This design was run with a modified .lib file in place of the original IHP SG13G2 PDK's. Gate delays, capacitances and power were changed (see the excerpt below), so these are not the results of the original IHP SG13G2. The PDK's .lef, .gds and wire RC files are unchanged.

$ cat config.mk
export PLATFORM = ihp-sg13g2
export DESIGN_NAME = mult_add
export DESIGN_NICKNAME = d
export VERILOG_FILES = /design/src/rtl/mult_add_pkg.sv /design/src/rtl/mult_add_core.sv /design/src/rtl/mult_add.sv
export SDC_FILE = /design/constraint.sdc
export NUM_CORES = 1
export LEC_CHECK = 0
export BUFFER_PORTS_ARGS = -buffer_cell sg13g2_buf_2
export CORE_UTILIZATION = 50
export CTS_CLUSTER_DIAMETER = 100
export CTS_CLUSTER_SIZE = 4
export DETAILED_ROUTE_END_ITERATION = 10
export LIB_FILES = /design/modified/sg13g2_stdcell_typ_1p20V_25C.lib
export PLACE_DENSITY_LB_ADDON = 0.12
export SLEW_MARGIN = 0
export SYNTH_ARGS = -nofsm -noshare
export SYNTH_HDL_FRONTEND = slang
export SYNTH_HIERARCHICAL = 1
export SYNTH_SLANG_ARGS = --single-unit
$ cat constraint.sdc
create_clock -name clk_in -period 5.5 [get_ports clk_in]
set_input_delay 0.825 -clock clk_in [delete_from_list [all_inputs] [get_ports clk_in]]
set_output_delay 0.825 -clock clk_in [all_outputs]
set_load 0.01 [all_outputs]
$ cat src/rtl/mult_add_pkg.sv
// Shared types and sizing helpers for the iterative signed multiply-add unit.
package mult_add_pkg;

  typedef enum logic [1:0] {
    IDLE = 2'd0,
    RUN  = 2'd1,
    DONE = 2'd2
  } mult_add_state_t;

  localparam int MULT_ADD_DEFAULT_WIDTH = 32;

  // Counter must hold values up to WIDTH-1 with headroom for the terminal compare.
  function automatic int mult_add_cnt_w(input int width);
    return $clog2(width) + 1;
  endfunction

  localparam int MULT_ADD_CNT_W = mult_add_cnt_w(MULT_ADD_DEFAULT_WIDTH);

endpackage

$ cat src/rtl/mult_add_core.sv
// Finalize step: applies the product sign, adds the addend, flags overflow.
// MULT_ADD_SATURATE_EN clamps the result on overflow instead of wrapping.
module mult_add_core
  import mult_add_pkg::*;
#(
  parameter int WIDTH = 32
) (
  input  logic [2*WIDTH-1:0] acc_i,
  input  logic               sign_i,
  input  logic [WIDTH-1:0]   addend_i,
  output logic [WIDTH-1:0]   result_o,
  output logic               error_o
);

  logic [2*WIDTH:0] mag_ext;
  logic [2*WIDTH:0] signed_acc;
  logic [2*WIDTH:0] addend_ext;
  logic [2*WIDTH:0] full;
  logic             ovf;

  always_comb begin
    mag_ext    = {1'b0, acc_i};
    signed_acc = sign_i ? -mag_ext : mag_ext;
    addend_ext = {{(WIDTH+1){addend_i[WIDTH-1]}}, addend_i};
    full       = signed_acc + addend_ext;
    // Representable only if every bit above the result sign matches it.
    ovf        = !((&full[2*WIDTH:WIDTH-1]) || !(|full[2*WIDTH:WIDTH-1]));
  end

`ifdef MULT_ADD_SATURATE_EN
  always_comb begin
    result_o = full[WIDTH-1:0];
    if (ovf) begin
      result_o = full[2*WIDTH] ? {1'b1, {(WIDTH-1){1'b0}}}
                               : {1'b0, {(WIDTH-1){1'b1}}};
    end
  end
`else
  assign result_o = full[WIDTH-1:0];
`endif

  assign error_o = ovf;

endmodule

$ cat src/rtl/mult_add.sv
// Iterative signed multiply-add (A*B+C), one multiplier bit per cycle.
// Optional MULT_ADD_SATURATE_EN (see mult_add_core) clamps on overflow.
//
// state | meaning
// IDLE  | waiting for a request
// RUN   | shift-add iterations, WIDTH cycles
// DONE  | result registered, one cycle; may accept the next request
module mult_add
  import mult_add_pkg::*;
#(
  parameter int WIDTH = 32
) (
  input  logic             clk_in,
  input  logic             rst_in,
  input  logic [WIDTH-1:0] multiplicand_in,
  input  logic [WIDTH-1:0] multiplier_in,
  input  logic [WIDTH-1:0] addend_in,
  input  logic             data_valid_in,
  output logic [WIDTH-1:0] product_out,
  output logic             data_valid_out,
  output logic             error_out,
  output logic             busy_out
);

  localparam int CNT_W = mult_add_cnt_w(WIDTH);

  mult_add_state_t    state_q;
  logic [2*WIDTH-1:0] mcand_q;
  logic [2*WIDTH-1:0] acc_q;
  logic [2*WIDTH-1:0] acc_d;
  logic [WIDTH-1:0]   mplier_q;
  logic [WIDTH-1:0]   addend_q;
  logic               sign_q;
  logic [CNT_W-1:0]   cnt_q;
  logic [WIDTH-1:0]   product_q;
  logic               valid_q;
  logic               error_q;
  logic               busy_q;

  logic [WIDTH-1:0]   mag_a;
  logic [WIDTH-1:0]   mag_b;
  logic [WIDTH-1:0]   core_result;
  logic               core_error;

  // -2^(WIDTH-1) negates to itself, which reads correctly as an unsigned magnitude.
  assign mag_a = multiplicand_in[WIDTH-1] ? -multiplicand_in : multiplicand_in;
  assign mag_b = multiplier_in[WIDTH-1]   ? -multiplier_in   : multiplier_in;

  // mcand_q is pre-shifted each iteration, equivalent to |A| << iteration count.
  assign acc_d = acc_q + (mplier_q[0] ? mcand_q : '0);

  mult_add_core #(.WIDTH(WIDTH)) u_core (
    .acc_i    (acc_d),
    .sign_i   (sign_q),
    .addend_i (addend_q),
    .result_o (core_result),
    .error_o  (core_error)
  );

  always_ff @(posedge clk_in) begin
    if (rst_in) begin
      state_q   <= IDLE;
      mcand_q   <= '0;
      acc_q     <= '0;
      mplier_q  <= '0;
      addend_q  <= '0;
      sign_q    <= 1'b0;
      cnt_q     <= '0;
      product_q <= '0;
      valid_q   <= 1'b0;
      error_q   <= 1'b0;
      busy_q    <= 1'b0;
    end else begin
      case (state_q)
        IDLE, DONE: begin
          valid_q <= 1'b0;
          if (data_valid_in) begin
            mcand_q  <= {{WIDTH{1'b0}}, mag_a};
            mplier_q <= mag_b;
            addend_q <= addend_in;
            sign_q   <= multiplicand_in[WIDTH-1] ^ multiplier_in[WIDTH-1];
            acc_q    <= '0;
            cnt_q    <= '0;
            busy_q   <= 1'b1;
            state_q  <= RUN;
          end else begin
            busy_q  <= 1'b0;
            state_q <= IDLE;
          end
        end
        RUN: begin
          acc_q    <= acc_d;
          mcand_q  <= mcand_q << 1;
          mplier_q <= mplier_q >> 1;
          cnt_q    <= cnt_q + CNT_W'(1);
          if (cnt_q == CNT_W'(WIDTH-1)) begin
            product_q <= core_result;
            error_q   <= core_error;
            valid_q   <= 1'b1;
            busy_q    <= 1'b0;
            state_q   <= DONE;
          end
        end
        default: begin
          valid_q <= 1'b0;
          busy_q  <= 1'b0;
          state_q <= IDLE;
        end
      endcase
    end
  end

  assign product_out    = product_q;
  assign data_valid_out = valid_q;
  assign error_out      = error_q;
  assign busy_out       = busy_q;

endmodule

$ cat ihp-sg13g2_excerpts/config.mk
# Excerpt of ihp-sg13g2/config.mk
# The design's config.mk overrides what is set with ?=.
export DONT_USE_CELLS += \
sg13g2_lgcp_1 \
sg13g2_sighold \
sg13g2_slgcp_1 \
sg13g2_dfrbp_2
export MIN_ROUTING_LAYER    ?= Metal2
export MAX_ROUTING_LAYER    ?= Metal5
$ cat ihp-sg13g2_excerpts/tech.lef
# Excerpt of ihp-sg13g2/lef/sg13g2_tech.lef
LAYER Metal1
  TYPE ROUTING ;
  DIRECTION HORIZONTAL ;
  PITCH 0.42 ;
  WIDTH 0.16 ;
END Metal1
LAYER Metal2
  TYPE ROUTING ;
  DIRECTION VERTICAL ;
  PITCH 0.48 ;
  WIDTH 0.20 ;
END Metal2
LAYER Metal3
  TYPE ROUTING ;
  DIRECTION HORIZONTAL ;
  PITCH 0.42 ;
  WIDTH 0.20 ;
END Metal3
LAYER Metal4
  TYPE ROUTING ;
  DIRECTION VERTICAL ;
  PITCH 0.48 ;
  WIDTH 0.20 ;
END Metal4
LAYER Metal5
  TYPE ROUTING ;
  DIRECTION HORIZONTAL ;
  PITCH 0.42 ;
  WIDTH 0.20 ;
END Metal5
# Excerpt of ihp-sg13g2/lef/sg13g2_stdcell.lef
SITE CoreSite
  CLASS CORE ;
  SIZE 0.48 BY 3.78 ;
END CoreSite
$ cat ihp-sg13g2_excerpts/setRC.tcl
# Excerpt of ihp-sg13g2/setRC.tcl
# kohm/um and pF/um, for estimates until the routed wires are extracted.
set_layer_rc -layer Metal2 -resistance 2.53519E-03 -capacitance 1.69121E-04
set_layer_rc -layer Metal3 -resistance 1.54329E-03 -capacitance 1.82832E-04
set_layer_rc -layer Metal4 -resistance 6.31424E-04 -capacitance 1.66454E-04
set_layer_rc -layer Metal5 -resistance 6.84051E-04 -capacitance 8.57431E-05
set_wire_rc -signal -resistance 2.07259E-03 -capacitance 1.73072E-04
set_wire_rc -clock -resistance 2.48603E-03 -capacitance 1.44812E-04
$ cat ihp-sg13g2_excerpts/modified/cells.lib
/* Modified .lib (not the original IHP SG13G2 values) */
/* Excerpt of the modified library that the flow read. Cells: for some kinds of gate, the type with
   the most total area after synthesis. It also covers part of the worst setup path after synthesis.
   Some of that path's arcs have their delay table, with only the index points near the path's slews
   and loads. Where several tables fit an arc's edges, the slowest sets its delay; tables that set
   no delay on this path are left out. Further tables are examples, with their first few index
   points only. Everything else is left out. */
/* /design/modified/sg13g2_stdcell_typ_1p20V_25C.lib (modified) */
library (sg13g2_stdcell_typ_1p20V_25C) {
  delay_model : table_lookup;
  capacitive_load_unit (1,pf);
  leakage_power_unit : "1pW";
  time_unit : "1ns";
  voltage_unit : "1V";
  nom_voltage : 1.2;
  power_lut_template (POWER_7x7ds1) {
    variable_1 : input_transition_time;
    variable_2 : total_output_net_capacitance;
  }
  lu_table_template (TIMING_DELAY_7x7ds1) {
    variable_1 : input_net_transition;
    variable_2 : total_output_net_capacitance;
  }
  power_lut_template (passive_POWER_7x1ds1) {
    variable_1 : input_transition_time;
  }
  cell (sg13g2_a21oi_1) {
    area : 9.072;
    cell_leakage_power : 137.372;
    pin (Y) {
      direction : "output";
      function : "!((A1*A2)+B1)";
      max_capacitance : 0.3;
      timing () {
        related_pin : "A1";
        timing_sense : negative_unate;
        timing_type : combinational;
        cell_fall (TIMING_DELAY_7x7ds1) {
          index_1 ("0.0186, 0.0966");
          index_2 ("0.001, 0.0234");
          values ( \
            "0.0402769, 0.136963", \
            "0.0700053, 0.179813" \
          );
        }
      }
    }
    pin (A1) {
      direction : "input";
      capacitance : 0.00295364;
    }
    pin (A2) {
      direction : "input";
      capacitance : 0.0029885;
    }
    pin (B1) {
      direction : "input";
      capacitance : 0.00282072;
    }
  }
  cell (sg13g2_and2_1) {
    area : 9.072;
    cell_leakage_power : 216.048;
    pin (X) {
      direction : "output";
      function : "(A*B)";
      max_capacitance : 0.3;
      timing () {
        related_pin : "A";
        timing_sense : positive_unate;
        timing_type : combinational;
        cell_rise (TIMING_DELAY_7x7ds1) {
          index_1 ("0.0186, 0.0966");
          index_2 ("0.001, 0.0234, 0.039");
          values ( \
            "0.0477342, 0.097259, 0.128725", \
            "0.0709108, 0.121136, 0.152548" \
          );
        }
      }
    }
    pin (A) {
      direction : "input";
      capacitance : 0.00203405;
    }
    pin (B) {
      direction : "input";
      capacitance : 0.0020289;
    }
  }
  cell (sg13g2_buf_1) {
    area : 7.2576;
    cell_leakage_power : 155.547;
    pin (X) {
      direction : "output";
      function : "A";
      max_capacitance : 0.3;
      timing () {
        related_pin : "A";
        timing_sense : positive_unate;
        timing_type : combinational;
        cell_rise (TIMING_DELAY_7x7ds1) {
          index_1 ("0.0186, 0.0966, 0.174");
          index_2 ("0.001, 0.0234, 0.039, 0.0648");
          values ( \
            "0.0501979, 0.116468, 0.16048, 0.233127", \
            "0.083804, 0.15072, 0.194804, 0.267337", \
            "0.104826, 0.172487, 0.216486, 0.289142" \
          );
        }
      }
    }
    pin (A) {
      direction : "input";
      capacitance : 0.00153911;
    }
  }
  cell (sg13g2_dfrbpq_1) {
    area : 48.9888;
    cell_leakage_power : 541.147;
    pin (Q) {
      direction : "output";
      function : "IQ";
      max_capacitance : 0.3;
      timing () {
        related_pin : "CLK";
        timing_sense : non_unate;
        timing_type : rising_edge;
        cell_rise (TIMING_DELAY_7x7ds1) {
          index_1 ("0.0186, 0.0966");
          index_2 ("0.001, 0.0234");
          values ( \
            "0.190701, 0.270298", \
            "0.236537, 0.316836" \
          );
        }
      }
    }
    pin (CLK) {
      direction : "input";
      capacitance : 0.00240962;
      internal_power () {
        rise_power (passive_POWER_7x1ds1) {
          index_1 ("0.0186, 0.0966");
          values ( \
            "0.00972118, 0.00938124" \
          );
        }
      }
    }
    pin (D) {
      direction : "input";
      capacitance : 0.00123507;
    }
    pin (RESET_B) {
      direction : "input";
      capacitance : 0.00442539;
    }
    ff (IQ,IQN) {
      clear : "RESET_B'";
      clocked_on : "CLK";
      next_state : "D";
    }
  }
  cell (sg13g2_inv_1) {
    area : 5.4432;
    cell_leakage_power : 72.4537;
    pin (Y) {
      direction : "output";
      function : "!(A)";
      max_capacitance : 0.3;
      timing () {
        related_pin : "A";
        timing_sense : negative_unate;
        timing_type : combinational;
        cell_rise (TIMING_DELAY_7x7ds1) {
          index_1 ("0.0186, 0.0966, 0.174");
          index_2 ("0.001, 0.0234");
          values ( \
            "0.0213873, 0.0882928", \
            "0.0414267, 0.132474", \
            "0.0514377, 0.167471" \
          );
        }
      }
    }
    pin (A) {
      direction : "input";
      capacitance : 0.00260938;
    }
  }
  cell (sg13g2_mux2_1) {
    area : 18.144;
    cell_leakage_power : 238.949;
    pin (X) {
      direction : "output";
      function : "(!S*A0)+(S*A1)";
      max_capacitance : 0.3;
      timing () {
        related_pin : "A0";
        timing_sense : positive_unate;
        timing_type : combinational;
        cell_rise (TIMING_DELAY_7x7ds1) {
          index_1 ("0.0186, 0.0966");
          index_2 ("0.001, 0.0234");
          values ( \
            "0.0715415, 0.135491", \
            "0.103701, 0.167952" \
          );
        }
      }
    }
    pin (A0) {
      direction : "input";
      capacitance : 0.00233566;
    }
    pin (A1) {
      direction : "input";
      capacitance : 0.00242307;
    }
    pin (S) {
      direction : "input";
      capacitance : 0.00424226;
    }
  }
  cell (sg13g2_nand2_1) {
    area : 7.2576;
    cell_leakage_power : 77.9958;
    pin (Y) {
      direction : "output";
      function : "!(A*B)";
      max_capacitance : 0.3;
      internal_power () {
        related_pin : "B";
        rise_power (POWER_7x7ds1) {
          index_1 ("0.0186, 0.0966, 0.174");
          index_2 ("0.001, 0.0234");
          values ( \
            "0.00164961, 0.00177438", \
            "0.0015206, 0.00165926", \
            "0.00161898, 0.00160711" \
          );
        }
      }
    }
    pin (A) {
      direction : "input";
      capacitance : 0.00245304;
    }
    pin (B) {
      direction : "input";
      capacitance : 0.0025314;
    }
  }
  cell (sg13g2_nand4_1) {
    area : 10.8864;
    pin (Y) {
      direction : "output";
      function : "!(A*B*C*D)";
      max_capacitance : 0.3;
      timing () {
        related_pin : "C";
        timing_sense : negative_unate;
        timing_type : combinational;
        cell_fall (TIMING_DELAY_7x7ds1) {
          index_1 ("0.0966, 0.174");
          index_2 ("0.001, 0.0234, 0.039");
          values ( \
            "0.110082, 0.301457, 0.430527", \
            "0.128901, 0.328829, 0.458627" \
          );
        }
      }
    }
    pin (A) {
      direction : "input";
      capacitance : 0.00244038;
    }
    pin (B) {
      direction : "input";
      capacitance : 0.00255879;
    }
    pin (C) {
      direction : "input";
      capacitance : 0.00257471;
    }
    pin (D) {
      direction : "input";
      capacitance : 0.00254944;
    }
  }
  cell (sg13g2_nor2_1) {
    area : 7.2576;
    cell_leakage_power : 91.2159;
    pin (Y) {
      direction : "output";
      function : "!(A+B)";
      max_capacitance : 0.3;
    }
    pin (A) {
      direction : "input";
      capacitance : 0.00288865;
    }
    pin (B) {
      direction : "input";
      capacitance : 0.00277311;
    }
  }
  cell (sg13g2_nor4_1) {
    area : 10.8864;
    pin (Y) {
      direction : "output";
      function : "!(A+B+C+D)";
      max_capacitance : 0.3;
      timing () {
        related_pin : "D";
        timing_sense : negative_unate;
        timing_type : combinational;
        cell_rise (TIMING_DELAY_7x7ds1) {
          index_1 ("0.0186, 0.0966");
          index_2 ("0.001, 0.0234, 0.039");
          values ( \
            "0.076985, 0.367939, 0.566019", \
            "0.1034, 0.395453, 0.594459" \
          );
        }
      }
    }
    pin (A) {
      direction : "input";
      capacitance : 0.00283741;
    }
    pin (B) {
      direction : "input";
      capacitance : 0.00285285;
    }
    pin (C) {
      direction : "input";
      capacitance : 0.00282371;
    }
    pin (D) {
      direction : "input";
      capacitance : 0.00269096;
    }
  }
  cell (sg13g2_o21ai_1) {
    area : 9.072;
    cell_leakage_power : 135.505;
    pin (Y) {
      direction : "output";
      function : "!((A1+A2)*B1)";
      max_capacitance : 0.3;
      timing () {
        related_pin : "A1";
        timing_sense : negative_unate;
        timing_type : combinational;
        cell_rise (TIMING_DELAY_7x7ds1) {
          index_1 ("0.0186, 0.0966, 0.174");
          index_2 ("0.001, 0.0234");
          values ( \
            "0.0761993, 0.254935", \
            "0.108697, 0.291876", \
            "0.129828, 0.323492" \
          );
        }
      }
    }
    pin (A1) {
      direction : "input";
      capacitance : 0.00259609;
    }
    pin (A2) {
      direction : "input";
      capacitance : 0.00257226;
    }
    pin (B1) {
      direction : "input";
      capacitance : 0.00247142;
    }
  }
  cell (sg13g2_or2_1) {
    area : 9.072;
    cell_leakage_power : 91.916;
    pin (X) {
      direction : "output";
      function : "(A+B)";
      max_capacitance : 0.3;
    }
    pin (A) {
      direction : "input";
      capacitance : 0.00165406;
    }
    pin (B) {
      direction : "input";
      capacitance : 0.00153907;
    }
  }
  cell (sg13g2_or4_1) {
    area : 14.5152;
    pin (X) {
      direction : "output";
      function : "(A+B+C+D)";
      max_capacitance : 0.3;
      timing () {
        related_pin : "B";
        timing_sense : positive_unate;
        timing_type : combinational;
        cell_fall (TIMING_DELAY_7x7ds1) {
          index_1 ("0.0186, 0.0966, 0.174");
          index_2 ("0.001, 0.0234");
          values ( \
            "0.221216, 0.327275", \
            "0.253578, 0.359828", \
            "0.277742, 0.384736" \
          );
        }
      }
    }
    pin (A) {
      direction : "input";
      capacitance : 0.00173386;
    }
    pin (B) {
      direction : "input";
      capacitance : 0.00167309;
    }
    pin (C) {
      direction : "input";
      capacitance : 0.00165114;
    }
    pin (D) {
      direction : "input";
      capacitance : 0.00159613;
    }
  }
  cell (sg13g2_tiehi) {
    area : 7.2576;
    cell_leakage_power : 80.7119;
    pin (L_HI) {
      direction : "output";
      function : "1";
    }
  }
  cell (sg13g2_xnor2_1) {
    area : 14.5152;
    cell_leakage_power : 251.249;
    pin (Y) {
      direction : "output";
      function : "!(A^B)";
      max_capacitance : 0.3;
      timing () {
        related_pin : "A";
        timing_sense : positive_unate;
        timing_type : combinational;
        when : "B";
        cell_fall (TIMING_DELAY_7x7ds1) {
          index_1 ("0.0186, 0.0966, 0.174");
          index_2 ("0.001, 0.0234");
          values ( \
            "0.0868555, 0.204899", \
            "0.130215, 0.248507", \
            "0.158812, 0.277687" \
          );
        }
      }
      internal_power () {
        related_pin : "B";
        rise_power (POWER_7x7ds1) {
          index_1 ("0.0186, 0.0966");
          index_2 ("0.001, 0.0234");
          values ( \
            "0.00636373, 0.00633728", \
            "0.00609398, 0.0062201" \
          );
        }
      }
    }
    pin (A) {
      direction : "input";
      capacitance : 0.00545314;
    }
    pin (B) {
      direction : "input";
      capacitance : 0.00493566;
    }
  }
}
# results with the modified .lib
# [Use of the excerpt's cells after synthesis]
[synth_cells_by_type] cell_type="dfrbpq_1" count=235 total_area_um2=11512.4
[synth_cells_by_type] cell_type="xnor2_1" count=278 total_area_um2=4035.2
[synth_cells_by_type] cell_type="nand2_1" count=517 total_area_um2=3752.2
[synth_cells_by_type] cell_type="buf_1" count=473 total_area_um2=3432.8
[synth_cells_by_type] cell_type="o21ai_1" count=338 total_area_um2=3066.3
[synth_cells_by_type] cell_type="a21oi_1" count=318 total_area_um2=2884.9
[synth_cells_by_type] cell_type="nor2_1" count=236 total_area_um2=1712.8
[synth_cells_by_type] cell_type="inv_1" count=203 total_area_um2=1105.0
[synth_cells_by_type] cell_type="and2_1" count=90 total_area_um2=816.5
[synth_cells_by_type] cell_type="nand4_1" count=72 total_area_um2=783.8
[synth_cells_by_type] cell_type="nor4_1" count=68 total_area_um2=740.3
[synth_cells_by_type] cell_type="or2_1" count=71 total_area_um2=644.1
[synth_cells_by_type] cell_type="mux2_1" count=27 total_area_um2=489.9
[synth_cells_by_type] cell_type="or4_1" count=29 total_area_um2=420.9
[synth_cells_by_type] cell_type="tiehi" count=1 total_area_um2=7.3
[synth_cells_by_type] cell_type="other types (20)" count=1125 total_area_um2=12804.7
[synth_cells_by_type] cell_type="total" count=4081 total_area_um2=48209.1

# [Worst setup path after synthesis, arc by arc]
# Ideal clock, no wire load.
[synth_path_start] path_type="register to register" launch_clock_arrival_ns=0.0000
[synth_arcs] cell_type="dfrbpq_1" pins="CLK -> Q" edges="rise -> rise" in_slew_ns=0.0000 fanout=1 output_load_pF=0.0026 cell_delay_ns=0.1855
[synth_arcs] cell_type="buf_4" pins="A -> X" edges="rise -> rise" in_slew_ns=0.0285 fanout=8 output_load_pF=0.0196 cell_delay_ns=0.0923
[synth_arcs] cell_type="buf_2" pins="A -> X" edges="rise -> rise" in_slew_ns=0.0375 fanout=10 output_load_pF=0.0246 cell_delay_ns=0.1025
[synth_arcs] cell_type="buf_2" pins="A -> X" edges="rise -> rise" in_slew_ns=0.0620 fanout=10 output_load_pF=0.0260 cell_delay_ns=0.1166
[synth_arcs] cell_type="buf_4" pins="A -> X" edges="rise -> rise" in_slew_ns=0.0652 fanout=10 output_load_pF=0.0254 cell_delay_ns=0.1170
[synth_arcs] cell_type="buf_2" pins="A -> X" edges="rise -> rise" in_slew_ns=0.0443 fanout=10 output_load_pF=0.0240 cell_delay_ns=0.1048
[synth_arcs] cell_type="buf_2" pins="A -> X" edges="rise -> rise" in_slew_ns=0.0609 fanout=10 output_load_pF=0.0241 cell_delay_ns=0.1132
[synth_arcs] cell_type="buf_2" pins="A -> X" edges="rise -> rise" in_slew_ns=0.0616 fanout=10 output_load_pF=0.0254 cell_delay_ns=0.1156
[synth_arcs] cell_type="buf_2" pins="A -> X" edges="rise -> rise" in_slew_ns=0.0642 fanout=10 output_load_pF=0.0240 cell_delay_ns=0.1145
[synth_arcs] cell_type="buf_1" pins="A -> X" edges="rise -> rise" in_slew_ns=0.0614 fanout=10 output_load_pF=0.0253 cell_delay_ns=0.1406
[synth_arcs] cell_type="buf_1" pins="A -> X" edges="rise -> rise" in_slew_ns=0.1126 fanout=10 output_load_pF=0.0274 cell_delay_ns=0.1667
[synth_arcs] cell_type="nand2_1" pins="A -> Y" edges="rise -> fall" in_slew_ns=0.1216 fanout=1 output_load_pF=0.0049 cell_delay_ns=0.0820
[synth_arcs] cell_type="(+18 left out)"
[synth_arcs] cell_type="o21ai_1" pins="A1 -> Y" edges="fall -> rise" in_slew_ns=0.0260 fanout=1 output_load_pF=0.0026 cell_delay_ns=0.0923
[synth_arcs] cell_type="buf_4" pins="A -> X" edges="rise -> rise" in_slew_ns=0.0758 fanout=3 output_load_pF=0.0119 cell_delay_ns=0.1115
[synth_arcs] cell_type="a21oi_2" pins="A2 -> Y" edges="rise -> fall" in_slew_ns=0.0321 fanout=4 output_load_pF=0.0127 cell_delay_ns=0.0721
[synth_arcs] cell_type="xnor2_1" pins="A -> Y" edges="fall -> fall" in_slew_ns=0.0840 fanout=2 output_load_pF=0.0041 cell_delay_ns=0.1394
[synth_arcs] cell_type="or4_1" pins="B -> X" edges="fall -> fall" in_slew_ns=0.0614 fanout=1 output_load_pF=0.0026 cell_delay_ns=0.2466
[synth_arcs] cell_type="nor4_1" pins="D -> Y" edges="fall -> rise" in_slew_ns=0.0500 fanout=1 output_load_pF=0.0027 cell_delay_ns=0.1093
[synth_arcs] cell_type="nand4_1" pins="C -> Y" edges="rise -> fall" in_slew_ns=0.1196 fanout=1 output_load_pF=0.0016 cell_delay_ns=0.1213
[synth_arcs] cell_type="or4_1" pins="B -> X" edges="fall -> fall" in_slew_ns=0.0703 fanout=1 output_load_pF=0.0054 cell_delay_ns=0.2637
[synth_arcs] cell_type="nor4_2" pins="B -> Y" edges="fall -> rise" in_slew_ns=0.0609 fanout=1 output_load_pF=0.0031 cell_delay_ns=0.1435
[synth_arcs] cell_type="a22oi_1" pins="B1 -> Y" edges="rise -> fall" in_slew_ns=0.1066 fanout=1 output_load_pF=0.0024 cell_delay_ns=0.0753
[synth_arcs] cell_type="nand2_1" pins="A -> Y" edges="fall -> rise" in_slew_ns=0.0517 fanout=1 output_load_pF=0.0029 cell_delay_ns=0.0398
[synth_arcs] cell_type="a21oi_1" pins="A1 -> Y" edges="rise -> fall" in_slew_ns=0.0326 fanout=1 output_load_pF=0.0012 cell_delay_ns=0.0467
[synth_path_end] arrival_ns=4.9287 required_time_ns=5.3452 setup_slack_ns=0.4165

# results with the modified .lib
==> flow_summary.json <==
{
  "status": "finished, violations left",
  "violations": "fanout limit",
  "crit_arrival_ns": 5.36,
  "yosys.area_share.simple_pct": 29.5,
  "reg2reg_slack_ns": 0.27,
  "cts_num_sinks": 235,
  "grt_max_degree": 17,
  "dr.pass1.iters": 5,
  "metal3WireLength_mm": 55.1,
  "synth_xor_area_share_pct": 11.4,
  "timing.fmax_ghz": 0.191,
  "cpPeakStageDelay_ns": 0.31,
  "dieArea_um2": 119000,
  "tightest_slew_ns": 0.786,
  "clockBufferDepth": 3,
  "overflow": 0,
  "drt-initial-drc-count": 1406,
  "ios": 134,
  "multi_input_area_um2": 30700,
  "vias_per_cell": 6.08,
  "slew_viol_final": 0,
  "critPathMaxFanout": 8,
  "hpwl_mm": 85.9,
  "drive_above_1_share_pct": 7.91,
  "r2r-end": "error_out",
  "rr_worst_depth": 39,
  "synth_comb_area_leader": "simple AND/OR/NAND/NOR gates",
  "timing.critical_path.mode_cell": "buf_2",
  "portBuffers": 133,
  "synth_cells": 4081,
  "synth_mux_area_share_pct": 1.02,
  "finalPower_w": 0.00681,
  "nWellTaps": 0,
  "yosys-top-cells-area": "dfrbpq_1, xnor2_1, nand2_1, buf_1, o21ai_1",
  "grt_use_total_pct": 11.4,
  "diodes": 0,
  "path_buf_inv": 7,
  "core_um2": 94900,
  "clk_pin_slew_ns": 0.02,
  "tritoncts": "built",
  "hp-start": "error_out",
  "routed-wl-metal4_mm": 2.42,
  "antenna_found_initial": 0,
  "syn_area_um2": 48200,
  "hp-class": "reg -> reg",
  "wl_metal2_mm": 49.9,
  "min_period_over_period_pct": 95.2,
  "rsz0062_at_grt": "yes",
  "endpoint_kind": "flip-flop",
  "leakage_nw": 3710,
  "root_buffer": "buf_16",
  "drt-total-wl_mm": 107,
  "syn_avg_cell_area_um2": 11.8,
  "die_w_um": 346,
  "antenna_left": 0,
  "place_area_um2": 49400,
  "clock_skew_ns": 0.0346,
  "final_area_um2": 54500,
  "hold_end": "error_out",
  "highest_layer": "Metal5",
  "ir_drop_mv": 5.81,
  "gp_congestion": 0.506,
  "hold_depth": 2,
  "r2r_start": "acc_q[11]",
  "synth_compound_area_share_pct": 21.2,
  "worst_ep_required_time_ns": 5.63,
  "maxCapViolations": 0,
  "initial_core_util_pct": 50.8,
  "synth_area_leader_cell": "dfrbpq_1",
  "grt_pass1_vias": 27606,
  "startpoint_type": "flip-flop",
  "final_nets": 4619,
  "drcViolationCount": 0,
  "finalSetupTns_ns": 0,
  "critPathTopFamily": "simple AND/OR/NAND/NOR gates",
  "fill_cells": 5620,
  "regArea_um2": 11500,
  "maxSlewHeadroom_pct": 68.6,
  "area_growth_pct": 13.0,
  "drv_fanout": 1,
  "clock_latency_ns": 0.31,
  "ys_seq_area_share_pct": 23.9,
  "grt_pass1_wl_mm": 168,
  "setup_violations": 0,
  "synth_top_area_share_pct": 23.9,
  "die_height_um": 346,
  "ys_warn_count": 4,
  "hold_violations": 0,
  "yosysUniqueCellTypes": 35,
  "cts-buffers-inserted": 77,
  "path_class": "reg -> reg",
  "final_util_pct": 57.4,
  "placed_cells": 4307,
  "htreeDepth": 4,
  "stdcell_count": 4525,
  "rows": 81,
  "vias": 27505,
  "cts_hold_buf": 0,
  "power_density_nw_per_um2": 125,
  "fin_crit_ns": 5.23,
  "wire_per_inst_um": 23.7,
  "crit_path_top_delay_cell": "dfrbpq_1",
  "ys_seq_elements": 235
}
[synth_stat cells]
| cell type | count |
|---|---|
| nand2_1 | 517 |
| buf_1 | 473 |
| o21ai_1 | 338 |
| a21oi_1 | 318 |
| xnor2_1 | 278 |
| nor2_1 | 236 |
| dfrbpq_1 | 235 |
| a22oi_1 | 228 |
| inv_1 | 203 |
| nand3_1 | 126 |
| nor3_1 | 101 |
| xor2_1 | 99 |
| nor2b_1 | 92 |
| and2_1 | 90 |
| buf_2 | 90 |
| a21o_1 | 76 |
| nand4_1 | 72 |
| or2_1 | 71 |
| nand2b_1 | 70 |
| nor4_1 | 68 |
| a221oi_1 | 54 |
| buf_4 | 39 |
| nand3b_1 | 34 |
| or4_1 | 29 |
| and3_1 | 27 |
| mux2_1 | 27 |
| or3_1 | 27 |
| and4_1 | 18 |
| buf_8 | 16 |
| nor4_2 | 13 |
| nor2_2 | 5 |
| a21oi_2 | 4 |
| nand2_2 | 3 |
| nor3_2 | 3 |
| tiehi | 1 |
[worst max-delay path by stage]
stage / from / to / slack, ns / depth (start not counted)
3_5_place_dp: mplier_q[0] / error_out / -0.20 / 35
3_3_place_gp: mplier_q[0] / error_out / -0.16 / 35
4_1_cts: mplier_q[0] / error_out / 0.02 / 37
6_report: acc_q[11] / error_out / 0.27 / 39
5_1_grt: mplier_q[0] / error_out / -0.24 / 40
2_1_floorplan: mplier_q[0] / error_out / 0.42 / 41
[flip-flops by register name, indices dropped and copies added, names as in the netlist, 2 cells and up]
signal	flops
state_q	2
cnt_q	6
addend_q	32
acc_q	64
mcand_q	64
product_out	32
mplier_q	32
[kinds of logic (layout without fill, tap and decap cells)]
group,Yosys count,after routing
simple gates,1602,1602
compound gates,1018,1018
buf+inv,821,1031
xor+xnor,377,377
flops,235,235
mux,27,27
other cells,1,235
[per-layer routing]
layer / vias up / GRT usage (%)
Metal5: - / 0
Metal4: 4 / 0
Metal3: 468 / 21.8
Metal2: 12537 / 24.0
Metal1: 14496 / -
[tightest hold or removal path: stages (launching register included)]
cell      delay, ns
dfrbpq_1       0.20
nand2_1        0.04
a21oi_1        0.05
[metrics by stage]
step	setup WS, ns	hold WS [ns]
finish	0.265	0.336
floorplan	0.417	0.318
detailed placement	-0.200	0.335
CTS	0.0152	0.341
global placement	-0.161	0.332
global route	-0.243	0.356
[where the power goes]
part	total [W]	internal, W	switching [W]
combinational	0.00102	0.000428	0.000588
sequential	0.00214	0.00210	0.0000404
clock	0.00365	0.00301	0.000639
total	0.00681	0.00554	0.00127
[area by class of cell]
| type | instances | area share [%] |
|---|---|---|
| sequential | 235 | 21.1 |
| inverter | 203 | 2.03 |
| timing repair buffer | 744 | 10.6 |
| tie | 235 | 3.13 |
| multi-input combinational | 3024 | 56.3 |
| clock buffer | 82 | 6.77 |
| clock inverter | 2 | 0.0266 |
[placed cells by master (no fill, tap or decap), types with 96 or more instances in the layout]
cell      synthesis  layout
xnor2_1         278     278
nor2_1          236     223
o21ai_1         338     338
inv_1           203     201
xor2_1           99      99
a22oi_1         228     228
tiehi             1     235
buf_2            90     184
nand2_1         517     510
buf_1           473     555
nand3_1         126     126
dfrbpq_1        235     228
a21oi_1         318     310
nor3_1          101      96
[what timing repair did]
item,CTS,global route
pin swaps,10,96
setup buffers,23,111
setup endpoints to repair,1,1
gates resized for setup,5,76
Power figures use the tool's default switching activity.
